File: config.mk
export PLATFORM = ihp-sg13g2
export DESIGN_NAME = writeback_ctrl
export DESIGN_NICKNAME = d
export VERILOG_FILES = /design/src/rtl/writeback_ctrl.sv
export SDC_FILE = /design/constraint.sdc
export NUM_CORES = 1
export LEC_CHECK = 0
export ABC_AREA = 1
export BUFFER_PORTS_ARGS = -buffer_cell sg13g2_buf_2
export CORE_MARGIN = 20
export CORE_UTILIZATION = 43
export CTS_CLUSTER_DIAMETER = 120
export DETAILED_ROUTE_END_ITERATION = 10
export PLACE_DENSITY = 0.77
export SKIP_LAST_GASP = 1
export SYNTH_ARGS = -nofsm -noshare
export SYNTH_HDL_FRONTEND = slang
export SYNTH_SLANG_ARGS = --single-unit
File: constraint.sdc
create_clock -name clk -period 1.3 [get_ports clk]
set_input_delay 0.13 -clock clk [delete_from_list [all_inputs] [get_ports clk]]
set_output_delay 0.13 -clock clk [all_outputs]
set_load 0.01 [all_outputs]
File: src/rtl/writeback_ctrl.sv
// writeback_ctrl: sequences one register-file writeback per request.
// A request is captured in IDLE, waits for its source to become valid
// (fixed memory latency or mult/div completion), then issues a single-cycle
// write. Illegal source codes produce a single-cycle error/ack and no write.
// All outputs are registered and depend only on the state being entered.
module writeback_ctrl #(
    parameter int MEM_WAIT = 2,
    parameter int SEL_W    = 4
) (
    input  logic             clk,
    input  logic             reset,
    input  logic             wb_req,
    input  logic [SEL_W-1:0] wb_src,
    input  logic [1:0]       wb_dst,
    input  logic [4:0]       rt,
    input  logic [4:0]       rd,
    input  logic             md_busy,
    input  logic             md_done,
    output logic [SEL_W-1:0] memtoreg_sel,
    output logic [4:0]       write_reg,
    output logic             reg_write,
    output logic             wb_busy,
    output logic             wb_ack,
    output logic             src_err
);

    localparam logic [2:0] S_IDLE     = 3'd0;
    localparam logic [2:0] S_WAIT_MEM = 3'd1;
    localparam logic [2:0] S_WAIT_MD  = 3'd2;
    localparam logic [2:0] S_WRITE    = 3'd3;
    localparam logic [2:0] S_ERR      = 3'd4;

    localparam logic [SEL_W-1:0] SRC_LOAD = SEL_W'(1);
    localparam logic [SEL_W-1:0] SRC_HI   = SEL_W'(2);
    localparam logic [SEL_W-1:0] SRC_LO   = SEL_W'(3);
    localparam logic [SEL_W-1:0] SRC_MAX  = SEL_W'(10);

    // The counter is loaded with MEM_WAIT-1 so WAIT_MEM lasts MEM_WAIT cycles.
    localparam logic [3:0] WAIT_INIT = 4'(MEM_WAIT - 1);

    logic [2:0]       state_q, state_d;
    logic [3:0]       cnt_q, cnt_d;
    logic [SEL_W-1:0] src_q, src_d;
    logic [4:0]       idx_q, idx_d;
    logic [4:0]       dst_idx;

    logic [SEL_W-1:0] sel_q, sel_d;
    logic [4:0]       wr_q, wr_d;
    logic             we_q, we_d;
    logic             busy_q, busy_d;
    logic             ack_q, ack_d;
    logic             err_q, err_d;

    // Resolve the destination register index from the instruction fields.
    always_comb begin
        dst_idx = rt;
        case (wb_dst)
            2'd0:    dst_idx = rt;
            2'd1:    dst_idx = rd;
            2'd2:    dst_idx = 5'd31;
            default: dst_idx = 5'd29;
        endcase
    end

    // Next-state, capture and wait-counter logic.
    always_comb begin
        state_d = state_q;
        cnt_d   = cnt_q;
        src_d   = src_q;
        idx_d   = idx_q;
        case (state_q)
            S_IDLE: begin
                if (wb_req) begin
                    src_d = wb_src;
                    idx_d = dst_idx;
                    if (wb_src > SRC_MAX) begin
                        state_d = S_ERR;
                    end else if (wb_src == SRC_LOAD) begin
                        state_d = S_WAIT_MEM;
                        cnt_d   = WAIT_INIT;
                    end else if ((wb_src == SRC_HI || wb_src == SRC_LO) && md_busy) begin
                        state_d = S_WAIT_MD;
                    end else begin
                        state_d = S_WRITE;
                    end
                end
            end
            S_WAIT_MEM: begin
                if (cnt_q == 4'd0) begin
                    state_d = S_WRITE;
                end else begin
                    cnt_d = cnt_q - 4'd1;
                end
            end
            S_WAIT_MD: begin
                // No timeout: the mult/div unit is trusted to finish.
                if (md_done || !md_busy) begin
                    state_d = S_WRITE;
                end
            end
            S_WRITE: state_d = S_IDLE;
            S_ERR:   state_d = S_IDLE;
            default: state_d = S_IDLE;
        endcase
    end

    // Moore outputs computed from the state about to be entered.
    always_comb begin
        sel_d  = '0;
        wr_d   = wr_q;
        we_d   = 1'b0;
        busy_d = (state_d != S_IDLE);
        ack_d  = (state_d == S_WRITE) || (state_d == S_ERR);
        err_d  = (state_d == S_ERR);
        if (state_d == S_WRITE) begin
            sel_d = src_d;
            wr_d  = idx_d;
            // Writes to $0 are acknowledged but never enabled.
            we_d  = (idx_d != 5'd0);
        end
    end

    // State and output registers with synchronous reset.
    always_ff @(posedge clk) begin
        if (reset) begin
            state_q <= S_IDLE;
            cnt_q   <= 4'd0;
            src_q   <= '0;
            idx_q   <= 5'd0;
            sel_q   <= '0;
            wr_q    <= 5'd0;
            we_q    <= 1'b0;
            busy_q  <= 1'b0;
            ack_q   <= 1'b0;
            err_q   <= 1'b0;
        end else begin
            state_q <= state_d;
            cnt_q   <= cnt_d;
            src_q   <= src_d;
            idx_q   <= idx_d;
            sel_q   <= sel_d;
            wr_q    <= wr_d;
            we_q    <= we_d;
            busy_q  <= busy_d;
            ack_q   <= ack_d;
            err_q   <= err_d;
        end
    end

    assign memtoreg_sel = sel_q;
    assign write_reg    = wr_q;
    assign reg_write    = we_q;
    assign wb_busy      = busy_q;
    assign wb_ack       = ack_q;
    assign src_err      = err_q;

endmodule

File: ihp-sg13g2_excerpts/config.mk
# Excerpt of ihp-sg13g2/config.mk
# The design's config.mk overrides what is set with ?=.
export DONT_USE_CELLS += \
sg13g2_lgcp_1 \
sg13g2_sighold \
sg13g2_slgcp_1 \
sg13g2_dfrbp_2
export IO_PLACER_V ?= Metal2
export IO_PLACER_H ?= Metal3
export CORE_MARGIN ?= 17.5
export PLACE_DENSITY ?= 0.65
export MIN_ROUTING_LAYER    ?= Metal2
export MAX_ROUTING_LAYER    ?= Metal5
File: ihp-sg13g2_excerpts/tech.lef
# Excerpt of ihp-sg13g2/lef/sg13g2_tech.lef
LAYER Metal2
  TYPE ROUTING ;
  DIRECTION VERTICAL ;
  PITCH 0.48 ;
  WIDTH 0.20 ;
END Metal2
LAYER Metal3
  TYPE ROUTING ;
  DIRECTION HORIZONTAL ;
  PITCH 0.42 ;
  WIDTH 0.20 ;
END Metal3
LAYER Metal4
  TYPE ROUTING ;
  DIRECTION VERTICAL ;
  PITCH 0.48 ;
  WIDTH 0.20 ;
END Metal4
LAYER Metal5
  TYPE ROUTING ;
  DIRECTION HORIZONTAL ;
  PITCH 0.42 ;
  WIDTH 0.20 ;
END Metal5
# Excerpt of ihp-sg13g2/lef/sg13g2_stdcell.lef
SITE CoreSite
  CLASS CORE ;
  SIZE 0.48 BY 3.78 ;
END CoreSite
File: ihp-sg13g2_excerpts/setRC.tcl
# Excerpt of ihp-sg13g2/setRC.tcl
# kohm/um and pF/um, for estimates until the routed wires are extracted.
set_layer_rc -layer Metal2 -resistance 2.53519E-03 -capacitance 1.69121E-04
set_layer_rc -layer Metal3 -resistance 1.54329E-03 -capacitance 1.82832E-04
set_layer_rc -layer Metal4 -resistance 6.31424E-04 -capacitance 1.66454E-04
set_layer_rc -layer Metal5 -resistance 6.84051E-04 -capacitance 8.57431E-05
set_wire_rc -signal -resistance 2.07259E-03 -capacitance 1.73072E-04
set_wire_rc -clock -resistance 2.48603E-03 -capacitance 1.44812E-04
File: ihp-sg13g2_excerpts/cells.lib
/* Parts of the Liberty data used for synthesis and timing (excerpt, values as in the source).
   Cells: for some kinds of gate, the type with the most total area after synthesis of the first
   run. It also covers part of the worst setup path after layout of the first run. Some of that
   path's arcs have their delay table, with only the index points near the path's slews and loads.
   Everything else is left out. */
/* ihp-sg13g2/lib/sg13g2_stdcell_typ_1p20V_25C.lib */
library (sg13g2_stdcell_typ_1p20V_25C) {
  delay_model : table_lookup;
  capacitive_load_unit (1,pf);
  leakage_power_unit : "1pW";
  time_unit : "1ns";
  voltage_unit : "1V";
  nom_temperature : 25;
  nom_voltage : 1.2;
  operating_conditions (sg13g2_stdcell_typ_1p20V_25C) {
    process : 1;
    temperature : 25;
    voltage : 1.2;
  }
  lu_table_template (TIMING_DELAY_7x7ds1) {
    variable_1 : input_net_transition;
    variable_2 : total_output_net_capacitance;
  }
  cell (sg13g2_buf_1) {
    area : 7.2576;
    pin (X) {
      direction : "output";
      function : "A";
      timing () {
        related_pin : "A";
        timing_sense : positive_unate;
        timing_type : combinational;
        cell_rise (TIMING_DELAY_7x7ds1) {
          index_1 ("0.0186, 0.0966");
          index_2 ("0.0234, 0.039");
          values ( \
            "0.115315, 0.158891", \
            "0.149228, 0.192875" \
          );
        }
      }
    }
    pin (A) {
      direction : "input";
      capacitance : 0.00226339;
    }
  }
  cell (sg13g2_dfrbpq_1) {
    area : 48.9888;
    cell_leakage_power : 510.516;
    pin (Q) {
      direction : "output";
      function : "IQ";
      timing () {
        related_pin : "CLK";
        timing_sense : non_unate;
        timing_type : rising_edge;
        cell_fall (TIMING_DELAY_7x7ds1) {
          index_1 ("0.0186, 0.0966");
          index_2 ("0.001, 0.0234");
          values ( \
            "0.154285, 0.209118", \
            "0.191894, 0.246853" \
          );
        }
      }
    }
    pin (CLK) {
      direction : "input";
      capacitance : 0.00276968;
    }
    pin (D) {
      direction : "input";
      capacitance : 0.00141962;
    }
    pin (RESET_B) {
      direction : "input";
      capacitance : 0.00508666;
    }
    ff (IQ,IQN) {
      clear : "RESET_B'";
      clocked_on : "CLK";
      next_state : "D";
    }
  }
  cell (sg13g2_nand2_1) {
    area : 7.2576;
    cell_leakage_power : 81.2456;
    pin (Y) {
      direction : "output";
      function : "!(A*B)";
    }
    pin (A) {
      direction : "input";
      capacitance : 0.00288593;
    }
    pin (B) {
      direction : "input";
      capacitance : 0.00297812;
    }
  }
  cell (sg13g2_nand2_2) {
    area : 10.8864;
    pin (Y) {
      direction : "output";
      function : "!(A*B)";
      timing () {
        related_pin : "B";
        timing_sense : negative_unate;
        timing_type : combinational;
        cell_fall (TIMING_DELAY_7x7ds1) {
          index_1 ("0.0186, 0.0966");
          index_2 ("0.001, 0.0468");
          values ( \
            "0.0335398, 0.133185", \
            "0.0573555, 0.170153" \
          );
        }
      }
    }
    pin (A) {
      direction : "input";
      capacitance : 0.00559162;
    }
    pin (B) {
      direction : "input";
      capacitance : 0.00571313;
    }
  }
  cell (sg13g2_nor2_1) {
    area : 7.2576;
    cell_leakage_power : 82.9235;
    pin (Y) {
      direction : "output";
      function : "!(A+B)";
    }
    pin (A) {
      direction : "input";
      capacitance : 0.00304068;
    }
    pin (B) {
      direction : "input";
      capacitance : 0.00291906;
    }
  }
  cell (sg13g2_nor2_2) {
    area : 10.8864;
    pin (Y) {
      direction : "output";
      function : "!(A+B)";
      timing () {
        related_pin : "B";
        timing_sense : negative_unate;
        timing_type : combinational;
        cell_rise (TIMING_DELAY_7x7ds1) {
          index_1 ("0.0186, 0.0966");
          index_2 ("0.001, 0.0234");
          values ( \
            "0.0310609, 0.0993172", \
            "0.0515849, 0.133242" \
          );
        }
      }
    }
    pin (A) {
      direction : "input";
      capacitance : 0.00580332;
    }
    pin (B) {
      direction : "input";
      capacitance : 0.00560432;
    }
  }
  cell (sg13g2_nor2b_2) {
    area : 12.7008;
    pin (Y) {
      direction : "output";
      function : "!(A+!B_N)";
      timing () {
        related_pin : "B_N";
        timing_sense : positive_unate;
        timing_type : combinational;
        cell_rise (TIMING_DELAY_7x7ds1) {
          index_1 ("0.0186, 0.0966");
          index_2 ("0.001, 0.0468, 0.078");
          values ( \
            "0.0785573, 0.213982, 0.30378", \
            "0.116584, 0.252127, 0.34221" \
          );
        }
      }
    }
    pin (A) {
      direction : "input";
      capacitance : 0.00567165;
    }
    pin (B_N) {
      direction : "input";
      capacitance : 0.00268047;
    }
  }
}
Word level (Yosys, flattened, before mapping):

Index checks and enable logic that the tools add are counted.

* bits in registers: 29
* bits of input ports: 21
* logic and storage cells: 56

* add/subtract/negate cells: 1
* magnitude comparators: 1
* equality and inequality tests: 13
* muxes and demuxes: 17
* bitwise operators: 1
* reduce and logical (&&, ||, !) cells: 13

Operators by type and width (number)
* 4-bit two-way mux: 6
* 5-bit one-hot mux with 3 select lines: 1
* 3-bit two-way mux: 4
* 5-bit two-way mux: 2
* 3-bit one-hot mux with 3 select lines: 1
* 4-bit by 2-bit equality test with 1-bit output, second input constant: 2
* 2-bit inequality test, second input constant: 4
* 4-bit one-hot mux with 2 select lines: 1
* 3-bit by 2-bit equality test with 1-bit output, second input constant: 2
* 5-bit AND reduction: 1
* 5-bit nonzero test: 1
* 4-bit by 1-bit equality test with 1-bit output, second input constant: 1
* 4-bit > comparator, second input constant: 1
* 4-bit logical NOT: 1
* 4-bit by 1-bit subtractor with 4-bit output, second input constant: 1
* 3-bit by 1-bit equality test with 1-bit output, second input constant: 1
* 3-bit equality test, second input constant: 1
* 3-bit logical NOT: 1
* 1-bit logical OR: 3
* 3-bit nonzero test: 1
* 2-bit by 1-bit equality test with 1-bit output, second input constant: 1
* 2-bit equality test, second input constant: 1
* 2-bit logical NOT: 1
* 2-bit two-way mux: 1
* other kinds (6): 6

Longest topological paths before layout:

Gate-level depths: netlist of the first run.

* depth in word-level cells: 11
* depth in mapped cells: 10

Worst setup path before layout of the first run:

No wires, ideal clock.

* path type: register -> register
* start: register state_q[2]
* end: register wr_q[0], in the netlist write_reg[0]
* setup time: 119 ps
* data arrival time: 868 ps
* data required time: 1181 ps
* path slack: 313 ps
* cell stages (with the launch flop): 9
* path buffers: 0
* clock period less this slack: 987 ps
* cell sequence: dfrbpq_1 > nor2_2 > nand2_2 > inv_4 > nand3_1 > nand2_2 > nand2_2 > nand2b_1 > nor2b_2

* word-level cells in the longest chain between the ends: 3
* elaborated cells on any way between the ends: 9

Ends and longest elaborated chain
* from (decl): line 41 `logic [2:0] state_q, state_d;`
* from (signal assigned): line 137 `state_q <= state_d;`
* 3-bit by 2-bit equality test with 1-bit output, or another cell as far along: line 71 `case (state_q)`
* 3-bit one-hot mux with 3 select lines: line 71
* 3-bit by 2-bit equality test with 1-bit output: line 115 `if (state_d == S_WRITE) begin`
* to (signal assigned): line 142 `wr_q <= wr_d;`
* to (decl): line 48 `logic [4:0] wr_q, wr_d;`

Parallel ways exist; a longest one is shown, timed or not.
A chain may end at the register's enable or synchronous reset.

Final worst setup path of the first run:

* start: register state_q[2]
* end: register wr_q[1], in the netlist write_reg[1]

The elaborated chain is that of the path after synthesis.

Cells and area after synthesis of the first run, for the excerpt's cell types:

Cells by type
* dfrbpq_1: number 28, area of all instances 1371.7 um^2
* nor2_1: number 25, area of all instances 181.4 um^2
* nand2_1: number 24, area of all instances 174.2 um^2
* nor2b_2: number 5, area of all instances 63.5 um^2
* nand2_2: number 4, area of all instances 43.5 um^2
* buf_1: number 4, area of all instances 29.0 um^2
* nor2_2: number 2, area of all instances 21.8 um^2
* other types (15): number 73, area of all instances 633.2 um^2
* total: number 165, area of all instances 2518.4 um^2

Slew, load and delay along the final worst setup path of the first run:

Loads are pin plus wire capacitance. Wire resistance can move a delay away from a plain table lookup.

* path type: register -> register
* clock arrival at the launching flip-flop: 0.1896 ns

Arcs
* dfrbpq_1: timing arc CLK to Q, transitions rise to fall, input wire delay 0.0000 ns, slew at the input 0.0446 ns, load capacitance 0.0200 pF, arc delay 0.2131 ns
* nor2_2: timing arc B to Y, transitions fall to rise, input wire delay 0.0002 ns, slew at the input 0.0689 ns, load capacitance 0.0132 pF, arc delay 0.0861 ns
* nand2_2: timing arc B to Y, transitions rise to fall, input wire delay 0.0002 ns, slew at the input 0.0766 ns, load capacitance 0.0304 pF, arc delay 0.1213 ns
* nor2_1: timing arc A to Y, transitions fall to rise, input wire delay 0.0004 ns, slew at the input 0.1033 ns, load capacitance 0.0044 pF, arc delay 0.0880 ns
* nand2_1: timing arc A to Y, transitions rise to fall, input wire delay 0.0000 ns, slew at the input 0.0616 ns, load capacitance 0.0053 pF, arc delay 0.0627 ns
* nand3_1: timing arc A to Y, transitions fall to rise, input wire delay 0.0001 ns, slew at the input 0.0480 ns, load capacitance 0.0033 pF, arc delay 0.0418 ns
* buf_1: timing arc A to X, transitions rise to rise, input wire delay 0.0000 ns, slew at the input 0.0426 ns, load capacitance 0.0381 pF, arc delay 0.1666 ns
* nand2_2: timing arc A to Y, transitions rise to fall, input wire delay 0.0007 ns, slew at the input 0.1607 ns, load capacitance 0.0212 pF, arc delay 0.1206 ns
* nand2b_1: timing arc B to Y, transitions fall to rise, input wire delay 0.0002 ns, slew at the input 0.0950 ns, load capacitance 0.0030 pF, arc delay 0.0589 ns
* nor2b_2: timing arc B_N to Y, transitions rise to rise, input wire delay 0.0000 ns, slew at the input 0.0419 ns, load capacitance 0.0055 pF, arc delay 0.1031 ns

* data arrival time: 1.2537 ns
* data required time: 1.3749 ns
* path slack: 0.1212 ns

==> impl_results.md, run 1 <==
* Status: finished, final reports clean
* Antenna violations before repair at 0
* Via count at roughly 1200
* Synth Cell Area at 0.00252 sq mm
* Leak pwr at between 150 and 200 nW
* Vias in the first global route at ~1200
* I/O Buffers at 33
* R2r worst-path depth at 9
* Hpwl dp at 3640 um
* First-pass GRT wire length at about 7300 um
* DIE AREA at 0.0136 sq mm
* Post-synthesis register bit count at 28
* Post-DP Area at roughly 0.003 sq mm
* Final WL at around 4400 um
* Metal3 WL post-DR at between 1500 and 2000 um
* Worst Path Arrival at 1.25 ns
* Die H at between 100 and 150 um
* Comb pwr share at a little over a fifth
* Final Skew at about 0.0046 ns
* Pre-CTS setup slack at 0.133 ns
* Sw frac at approximately a fifth
* Well Taps at 0
* Layout Cells excl Fill at around 230
* Final Hold Fails at 0
* Final Instance Area at between 0.003 and 0.004 sq mm
* Fmax at between 800 and 900 MHz
* # nets final at ~260
* Wire per inst at roughly 19 um
* CTS Sinks at 28
* Switch Pwr at ~450 uW
* Unrepaired setup endpoints after global routing: no
* Routability cong. at roughly 0.47
* Post-CTS Setup Bufs at 0
* Synth unique cells at 22
* H-tree depth at 2
* Max-Cap Viols at 0
* Slew HR at approximately 92%
* Final critical-path share of the clock period at about nine tenths
* Yosys top cell by area: dfrbpq_1
* CTS Buf Count at 5
* Drt pass-1 iters at 4
* ANT cells at 0
* DRC Markers at 0
* Final core utilization at between 50% and 60%
* Slew Viols, Final at 0
* Worst setup margin at about 0.12 ns
* WHS Path Cells at 2
* I/O pins at 34
* Largest net degree at the start of global routing at 9
* Post-synthesis mux area share at 0%
* Worst-path fanout max at 8
* GR Overflow Total at 0
* P_int at 1.68 mW
* CTS tree: built
* P&R area growth vs syn at 23.3%
* Hold slack final at about 0.08 ns
* Crit path launch type: flip-flop
* WL Metal2 at between 2000 and 3000 um
* Tot Pwr at between 2 and 2.5 mW
* XOR/XNOR Fraction of Synth Area at 0%
* Clock buffer depth at 2
* Main combinational cell family by area after synthesis: simple AND/OR/NAND/NOR gates
* Max-fanout violation count at 0
* Worst skew pair latency at around 0.19 ns
* Post-cts sizing count at 0
* Share of cells above drive strength 1 at between 20 and 25%
* Initial Util at 45.9%
* Critical path type: reg -> reg
* Worst path required time at approximately 1.4 ns
* Syn Inst Count at between 150 and 200
* Worst-margin pin slew at about 0.19 ns
* Clk slew on worst S/H paths at roughly 0.050 ns
* Core Box Area at ~0.0055 sq mm
* Die Wd at ~120 um
* PD cells at about 690 mW/mm^2
* Synth warn at 1
* Cts hold-fix bufs at 0
* Fillers at 316
* Final min period at ~1.2 ns
* Tot GR Track Use at 4.73%
* Initial drt markers at 45
* Via-to-Cell Ratio at between 5 and 6
* Hold crit path type: in -> reg
* Dpl cells at between 200 and 250
* Maximum VDD drop at about 8200 uV
* Antenna-violating nets left at 0
* Largest cells by area after synthesis: dfrbpq_1 54%, nor2_1 7.2%, nand2_1 6.9%, nand3_1 4.7%, nor3_1 4.3%
* Reg power frac at 63.4%
* Compound-Gate Fraction of Synth Area at 5.62%
* Synth top area share at a little over half
* Critical Path End Type: flip-flop
* Post-synthesis simple-gate area fraction at 34.9%
* Clock Root Buffer: buf_4
* Sum Neg Setup Slack at 0 ns
* Mean post-synth cell area at roughly 15 sq um
* Clk pwr share at around 15%
* Post-synthesis sequential area ratio at between 50% and 60%
* Endpoints failing setup at 0
* DR WL Metal4 at between 100 and 150 um
* Rows at 19
cells by family (layout without fill, tap and decap cells):
kind of cell,after synthesis,in the layout
AND/OR/NAND/NOR,102,102
buffers and inverters,19,60
AO/OA/AOI/OAI,15,15
flip-flops,28,28
other,1,28
worst paths after layout:
path	from	end	slack [ns]
setup reg to reg	state_q[2]$_SDFF_PP0_	write_reg[1]$_SDFFE_PP0P_	0.12
hold / removal	reset	state_q[0]$_SDFF_PP0_	0.08
hold reg to reg	cnt_q[2]$_SDFFE_PP0P_	cnt_q[2]$_SDFFE_PP0P_	0.31
setup / recovery	state_q[2]$_SDFF_PP0_	write_reg[1]$_SDFFE_PP0P_	0.12
power by group through the flow:
stage | combinational (mW) | sequential [mW] | clock [mW]
2_1_floorplan | 0.313 | 1.38 | 0
3_5_place_dp | 0.470 | 1.37 | 0
5_1_grt | 0.526 | 1.36 | 0.350
4_1_cts | 0.473 | 1.36 | 0.322
3_3_place_gp | 0.460 | 1.37 | 0
6_report | 0.468 | 1.35 | 0.315
cell usage after synthesis, drive strengths merged:
cell	number
nand2	28
nor2b	10
buf	5
o21ai	4
nor3	13
nand3	13
nor2	27
and2	1
nand2b	8
dfrbpq	28
tiehi	1
nand3b	1
nor4	1
a21oi	11
inv	14
worst max-delay path, stage by stage, from the launching register on:
cell      delay, ns
dfrbpq_1       0.21
nor2_2         0.09
nand2_2        0.12
nor2_1         0.09
nand2_1        0.06
nand3_1        0.04
buf_1          0.17
nand2_2        0.12
nand2b_1       0.06
nor2b_2        0.10
placed cells by master (no fill, tap or decap), types with 8 or more instances in the layout:
master / synthesis / layout
buf_2: 1 / 33
dfrbpq_1: 28 / 28
tiehi: 1 / 28
nor2_1: 25 / 25
nand2_1: 24 / 24
inv_1: 13 / 13
nand3_1: 13 / 13
nor3_1: 12 / 12
a21oi_1: 10 / 10
nand2b_1: 8 / 8
buf_1: 4 / 8
routing by layer:
metal,GRT usage (%),share of wire [%],up-vias
Metal4,0,2.3,0
Metal3,6.11,37,28
Metal1,-,-,657
Metal5,0,0,-
Metal2,13.8,61,484
cell type report:
cell class | count | area, sq um | share of cell area (%)
flip-flops and latches | 28 | 1370 | 44.2
multi-input cells | 117 | 1020 | 32.8
repair buffers | 41 | 357 | 11.5
tie cells | 28 | 203 | 6.54
inverters | 14 | 81.6 | 2.63
clock buffers | 5 | 72.6 | 2.34
Note: power is estimated with default switching activity, not from simulation.
==> run 2: changes to the inputs <==
--- a/config.mk
+++ b/config.mk
@@ -8,10 +8,10 @@
 export ABC_AREA = 1
 export BUFFER_PORTS_ARGS = -buffer_cell sg13g2_buf_2
 export CORE_MARGIN = 20
-export CORE_UTILIZATION = 43
+export CORE_UTILIZATION = 41
 export CTS_CLUSTER_DIAMETER = 120
 export DETAILED_ROUTE_END_ITERATION = 10
-export PLACE_DENSITY = 0.77
+export PLACE_DENSITY = 0.74
 export SKIP_LAST_GASP = 1
 export SYNTH_ARGS = -nofsm -noshare
 export SYNTH_HDL_FRONTEND = slang
==> run 2 against run 1 <==
Net effect: die area increased by 3.2%; combinational power decreased by 2%; clock power about the same; routed wire length decreased by 3.4%; sequential share of layout area increased by 0.10 points; largest power group unchanged.
==> impl_results.md, run 2 (synthesized netlist as in run 1, its figures left out) <==
* Cts hold-fix bufs at 0 (unchanged)
* CTS Buf Count at 5 (unchanged)
* Hold path startpoint: reset
* Worst path required time at 1.38 ns (about the same)
* Drt pass-1 iters at 4 (unchanged)
* Hold EP: state_q[0]$_SDFF_PP0_
* Final Hold Fails at 0 (unchanged)
* Clk slew on worst S/H paths at 0.05 ns (about the same)
* GR Overflow Total at 0 (unchanged)
* I/O pins at 34 (unchanged)
* Die Wd at 118 um (+1.6%)
* Via-to-Cell Ratio at 4.89 (-2.6%)
* Share of cells above drive strength 1 at 22.4% (+0.096 points)
* Slew Viols, Final at 0 (unchanged)
* Post-cts sizing count at 0 (unchanged)
* First-pass GRT wire length at 7220 um (-0.40%)
* Multi-input gate area at 0.00102 sq mm (unchanged)
* Maximum VDD drop at 4550 uV (-45%)
* I/O Buffers at 33 (unchanged)
* Status: finished, final reports clean
* CTS tree: built
* Sw frac at 21.0% (-0.26 points)
* Rows at 20 (+1)
* H-tree depth at 2 (unchanged)
* P&R area growth vs syn at 23.1%
* DRC Markers at 0 (unchanged)
* Register area at 0.00137 sq mm (unchanged)
* Via count at 1134 (-3.0%)
* Crit path launch type: flip-flop
* # nets final at 255 (-0.39%)
* Post-CTS Setup Bufs at 0 (unchanged)
* Tot GR Track Use at 4.71% (-0.012 points)
* Max-fanout violation count at 0 (unchanged)
* Worst-margin pin slew at 0.177 ns (-0.0177 ns)
* Hold crit path type: in -> reg
* Most frequent cells in the layout: 33 x buf_2, 28 x dfrbpq_1, 28 x tiehi, 25 x nor2_1, 24 x nand2_1
* Register-to-Register Setup Slack at 0.13 ns (about the same)
* Reg power frac at 63.7% (+0.3 points)
* DIE AREA at 0.0140 sq mm (+3.2%)
* R2r worst-path depth at 9 (unchanged)
* PD cells at 686 mW/mm^2 (-0.29%)
* Final WL at 4240 um (-3.4%)
* Initial drt markers at 35 (-22%)
* Hpwl dp at 3560 um (-2.3%)
* Die H at 118 um (+1.6%)
* P_int at 1.68 mW (-0.20%)
* Commonest non-fill, non-tap cell in the layout: buf_2
* Routability cong. at 0.507 (+7.2%)
* Largest net degree at the start of global routing at 9 (unchanged)
* Final Skew at 0.00578 ns (+0.00118 ns)
* CTS Sinks at 28 (unchanged)
* Final min period at 1.17 ns (-0.0130 ns)
* Antenna violations before repair at 0 (unchanged)
* Slew HR at 93.0% (+0.70 points)
* Worst skew pair latency at 0.20 ns (about the same)
* Vias in the first global route at 1229 (+4.3%)
* Initial Util at 42.8% (-3.1 points)
* Critical path type: reg -> reg
* Endpoints failing setup at 0 (unchanged)
* Antenna-violating nets left at 0 (unchanged)
* Clock Root Buffer: buf_4
* Leak pwr at 181 nW (+12%)
* Worst-path fanout max at 8 (unchanged)
* Critical Path End Type: flip-flop
* Comb pwr share at 21.6% (-0.3 points)
* RR Startpoint: state_q[2]$_SDFF_PP0_
* Fmax at 858 MHz (+1.1%)
* ANT cells at 0 (unchanged)
* Core Box Area at 0.00588 sq mm (+7.2%)
* Well Taps at 0 (unchanged)
* Switch Pwr at 447 uW (-1.7%)
* WHS Path Cells at 2 (unchanged)
* Reg2Reg Capture Point: write_reg[3]$_SDFFE_PP0P_
* Clock buffer depth at 2 (unchanged)
* Tot Pwr at 2.13 mW (-0.53%)
* Wire per inst at 18.3 um (-2.9%)
* Sum Neg Setup Slack at 0 ns (unchanged)
* Clk pwr share at 14.8% (about the same)
* Max-Cap Viols at 0 (unchanged)
* Unrepaired setup endpoints after global routing: no
* Worst Path Arrival at 1.24 ns (about the same)
* Final critical-path share of the clock period at 89.7% (-1.0 points)
* Fillers at 374 (+18%)
-- run 2: cell types whose count changed in the layout (fill, tap and decap cells not counted) --
cell	change
buf_1	-1
-- run 2: final cells by class --
| cell class | instances | area share, % |
|---|---|---|
| Sequential cell | 28 | 44.3 |
| Multi-Input combinational cell | 117 | 32.9 |
| Timing Repair Buffer | 40 | 11.3 |
| Tie cell | 28 | 6.56 |
| Inverter | 14 | 2.63 |
| Clock buffer | 5 | 2.34 |
-- run 2: metrics by stage --
step,util [%],std cells,hold WS [ns],setup slack [ns],instance area [sq um]
6_report,52.7,232,0.119,0.134,3100
5_1_grt,52.7,232,0.106,0.0257,3100
4_1_cts,52.7,232,0.110,0.116,3100
3_5_place_dp,51.5,227,0.299,0.140,3030
3_3_place_gp,51.5,227,0.297,0.179,3030
2_1_floorplan,-,192,0.259,0.313,2710
-- run 2: power groups by stage --
stage / Combinational [mW] / Clock (mW) / Sequential [mW]
after floorplan: 0.313 / 0 / 1.38
after global placement: 0.455 / 0 / 1.37
after detailed placement: 0.465 / 0 / 1.37
after CTS: 0.466 / 0.330 / 1.35
after global routing: 0.516 / 0.355 / 1.36
final: 0.458 / 0.314 / 1.35
-- run 2: worst max-delay path, stage by stage (launching register included) --
cell	delay (ns)
dfrbpq_1	0.21
nor2_2	0.08
nand2_2	0.11
nor2_1	0.08
nand2_1	0.06
nand3_1	0.06
buf_1	0.16
nand2_2	0.12
nand2b_1	0.06
nor2b_2	0.09
-- run 2: per-layer routing --
metal	up-vias	wire [um]	global-route usage, %
Metal5	-	0	0
Metal1	656	-	-
Metal3	14	1650	6.50
Metal2	464	2550	13.3
Metal4	0	43	0
-- run 2: worst max path at each step --
| stage | to | start | slack [ns] | depth (start not counted) |
|---|---|---|---|---|
| 2_1_floorplan | write_reg[0]$_SDFFE_PP0P_ | state_q[2]$_SDFF_PP0_ | 0.31 | 8 |
| 3_3_place_gp | write_reg[0]$_SDFFE_PP0P_ | state_q[2]$_SDFF_PP0_ | 0.18 | 9 |
| 3_5_place_dp | write_reg[0]$_SDFFE_PP0P_ | state_q[2]$_SDFF_PP0_ | 0.14 | 9 |
| 4_1_cts | write_reg[2]$_SDFFE_PP0P_ | state_q[2]$_SDFF_PP0_ | 0.12 | 9 |
| 5_1_grt | write_reg[1]$_SDFFE_PP0P_ | state_q[2]$_SDFF_PP0_ | 0.03 | 9 |
| 6_report | write_reg[3]$_SDFFE_PP0P_ | state_q[2]$_SDFF_PP0_ | 0.13 | 9 |
==> run 3: changes to the inputs <==
--- a/config.mk
+++ b/config.mk
@@ -12,7 +12,9 @@
 export CTS_CLUSTER_DIAMETER = 120
 export DETAILED_ROUTE_END_ITERATION = 10
 export PLACE_DENSITY = 0.74
+export REMOVE_ABC_BUFFERS = 1
 export SKIP_LAST_GASP = 1
 export SYNTH_ARGS = -nofsm -noshare
 export SYNTH_HDL_FRONTEND = slang
 export SYNTH_SLANG_ARGS = --single-unit
+export TNS_END_PERCENT = 50
==> run 3 against run 2 <==
Net effect: non-clock buffer count decreased by 1; clock skew decreased by 0.0033 ns; routed wire length increased by 0.85%; largest cell class unchanged.
==> impl_results.md, run 3 (synthesized netlist as in run 1, its figures left out) <==
* Status: finished, final reports clean
* Final min period at 1.12 ns (-0.0409 ns)
* Maximum VDD drop at 5860 uV (+29%)
* ANT cells at 0 (unchanged)
* DRC Markers at 0 (unchanged)
* Rows at 20 (unchanged)
* Via count at 1104 (-2.6%)
* Register-to-Register Setup Slack at 0.18 ns (+0.04 ns)
* Well Taps at 0 (unchanged)
* Clk slew on worst S/H paths at 0.05 ns (about the same)
* Metal3 WL post-DR at 1830 um (+11%)
* Critical Path, Cell by Cell: nor3_2 > nand3_1 > nand3_1 > nand2_2 > nand2b_1 > nor2b_2
* Hold slack final at 0.111 ns (-0.00795 ns)
* Final critical-path share of the clock period at 86.5% (-3.1 points)
* Antenna-violating nets left at 0 (unchanged)
* Antenna violations before repair at 0 (unchanged)
* Worst-path fanout max at 8 (unchanged)
* Final Skew at 0.00250 ns (-0.00328 ns)
* Sum Neg Setup Slack at 0 ns (unchanged)
* Crit path launch type: flip-flop
* Critical path type: reg -> reg
* First-pass GRT wire length at 7280 um (+0.80%)
* DIE AREA at 0.0140 sq mm (unchanged)
* Endpoints failing setup at 0 (unchanged)
* Tot GR Track Use at 4.73% (+0.015 points)
* Drt pass-1 iters at 3 (-1)
* Reg2Reg Capture Point: write_reg[4]$_SDFFE_PP0P_
* Final WL at 4270 um (+0.85%)
* Worst path required time at 1.38 ns (about the same)
* Post-cts sizing count at 0 (unchanged)
* Slew HR at 87.6% (-5.4 points)
* Max-fanout violation count at 0 (unchanged)
* Worst skew pair latency at 0.19 ns (about the same)
* Final Hold Fails at 0 (unchanged)
* P_int at 1.68 mW (about the same)
* R2r worst-path depth at 6 (-3)
* Initial drt markers at 56 (+60%)
* PD cells at 686 mW/mm^2 (about the same)
* Largest net degree at the start of global routing at 9 (unchanged)
* Die Wd at 118 um (unchanged)
* DR WL Metal4 at 5 um (-88%)
* I/O Buffers at 33 (unchanged)
* I/O pins at 34 (unchanged)
* Reg power frac at 63.8% (about the same)
* Vias in the first global route at 1207 (-1.8%)
* Clock buffer depth at 2 (unchanged)
* Hold crit path type: in -> reg
* Leak pwr at 182 nW (+0.59%)
* P&R area growth vs syn at 22.8%
* WL Metal2 at 2440 um (-4.2%)
* Crit path largest cell delay at 0.21 ns (about the same)
* Dpl cells at 226 (-0.44%)
* H-tree depth at 2 (unchanged)
* Clk pwr share at 14.7% (about the same)
* Switch Pwr at 443 uW (-0.89%)
* Hpwl dp at 3550 um (-0.23%)
* Core Box Area at 0.00588 sq mm (unchanged)
* Final core utilization at 52.6% (-0.12 points)
* Routability cong. at 0.511 (+0.79%)
* Sw frac at 20.9% (-0.13 points)
* Max-Cap Viols at 0 (unchanged)
* Share of cells above drive strength 1 at 22.5% (+0.097 points)
* CTS Sinks at 28 (unchanged)
* Clock Root Buffer: buf_4
* RR Startpoint: state_q[2]$_SDFF_PP0_
* Fmax at 889 MHz (+3.6%)
* Commonest non-fill, non-tap cell in the layout: buf_2
* Worst-margin pin slew at 0.311 ns (+0.134 ns)
* Via-to-Cell Ratio at 4.78 (-2.2%)
* Initial Util at 42.8% (unchanged)
* Worst setup path end: write_reg[4]$_SDFFE_PP0P_
* Critical Path End Type: flip-flop
* Slew Viols, Final at 0 (unchanged)
* Layout Cells excl Fill at 231 (-0.43%)
* Cts hold-fix bufs at 0 (unchanged)
* # nets final at 254 (-0.39%)
* Die H at 118 um (unchanged)
* Worst Path Arrival at 1.20 ns (-0.04 ns)
* CTS tree: built
* Wire per inst at 18.5 um (+1.3%)
* CP Launch Point: state_q[2]$_SDFF_PP0_
* Post-CTS Setup Bufs at 0 (unchanged)
* CP dominant cell by count: nand3_1
* Crit-path slowest cell: dfrbpq_1
* Comb pwr share at 21.5% (about the same)
* GR Overflow Total at 0 (unchanged)
* Unrepaired setup endpoints after global routing: no
* CTS Buf Count at 5 (unchanged)
* Most frequent cells in the layout: 33 x buf_2, 28 x dfrbpq_1, 28 x tiehi, 25 x nor2_1, 24 x nand2_1
-- run 3: cell types whose count changed in the layout (fill, tap and decap cells not counted), sizes merged --
cell / before / now
buf: 45 / 44
-- run 3: metrics by stage --
stage,setup WS (ns),instance area [sq um],total power [mW]
detailed placement,0.147,3020,1.83
finish,0.175,3090,2.12
global route,0.0337,3090,2.24
global placement,0.194,3020,1.82
floorplan,0.229,2680,1.68
CTS,0.179,3090,2.14
-- run 3: power by group through the flow --
stage	registers [mW]	logic [mW]	clock network, mW
finish	1.35	0.457	0.311
global route	1.36	0.524	0.361
CTS	1.35	0.464	0.324
detailed placement	1.37	0.463	0
global placement	1.37	0.455	0
floorplan	1.38	0.298	0
-- run 3: per-layer routing --
metal,GRT usage (%),vias up,share of wire [%]
Metal1,-,657,-
Metal3,7.29,2,43
Metal5,0,-,0
Metal4,0,0,0.12
Metal2,12.3,445,57
-- run 3: worst min-delay path by stage --
stage          cells past startpoint             startpoint  slack, ns                     to
6_report                           2                  reset       0.11    idx_q[1]$_SDFF_PP0_
2_1_floorplan                      1                  reset       0.18  cnt_q[0]$_SDFFE_PP0P_
3_3_place_gp                       2  cnt_q[3]$_SDFFE_PP0P_       0.29  cnt_q[2]$_SDFFE_PP0P_
4_1_cts                            2                  reset       0.10    idx_q[1]$_SDFF_PP0_
3_5_place_dp                       2  cnt_q[2]$_SDFFE_PP0P_       0.29  cnt_q[2]$_SDFFE_PP0P_
5_1_grt                            2                  reset       0.11  state_q[0]$_SDFF_PP0_
-- run 3: final cells by class --
cell class | instances | area (sq um)
fill | 363 | 2790
sequential | 28 | 1370
multi-input combinational | 117 | 1020
timing repair buffer | 39 | 343
tie | 28 | 203
inverter | 14 | 81.6
clock buffer | 5 | 72.6
-- run 3: critical path: cells and delay by family, from the launching register on --
kind / cells / cell delay [ns]
flip-flops: 1 / 0.21
AND/OR/NAND/NOR: 6 / 0.80
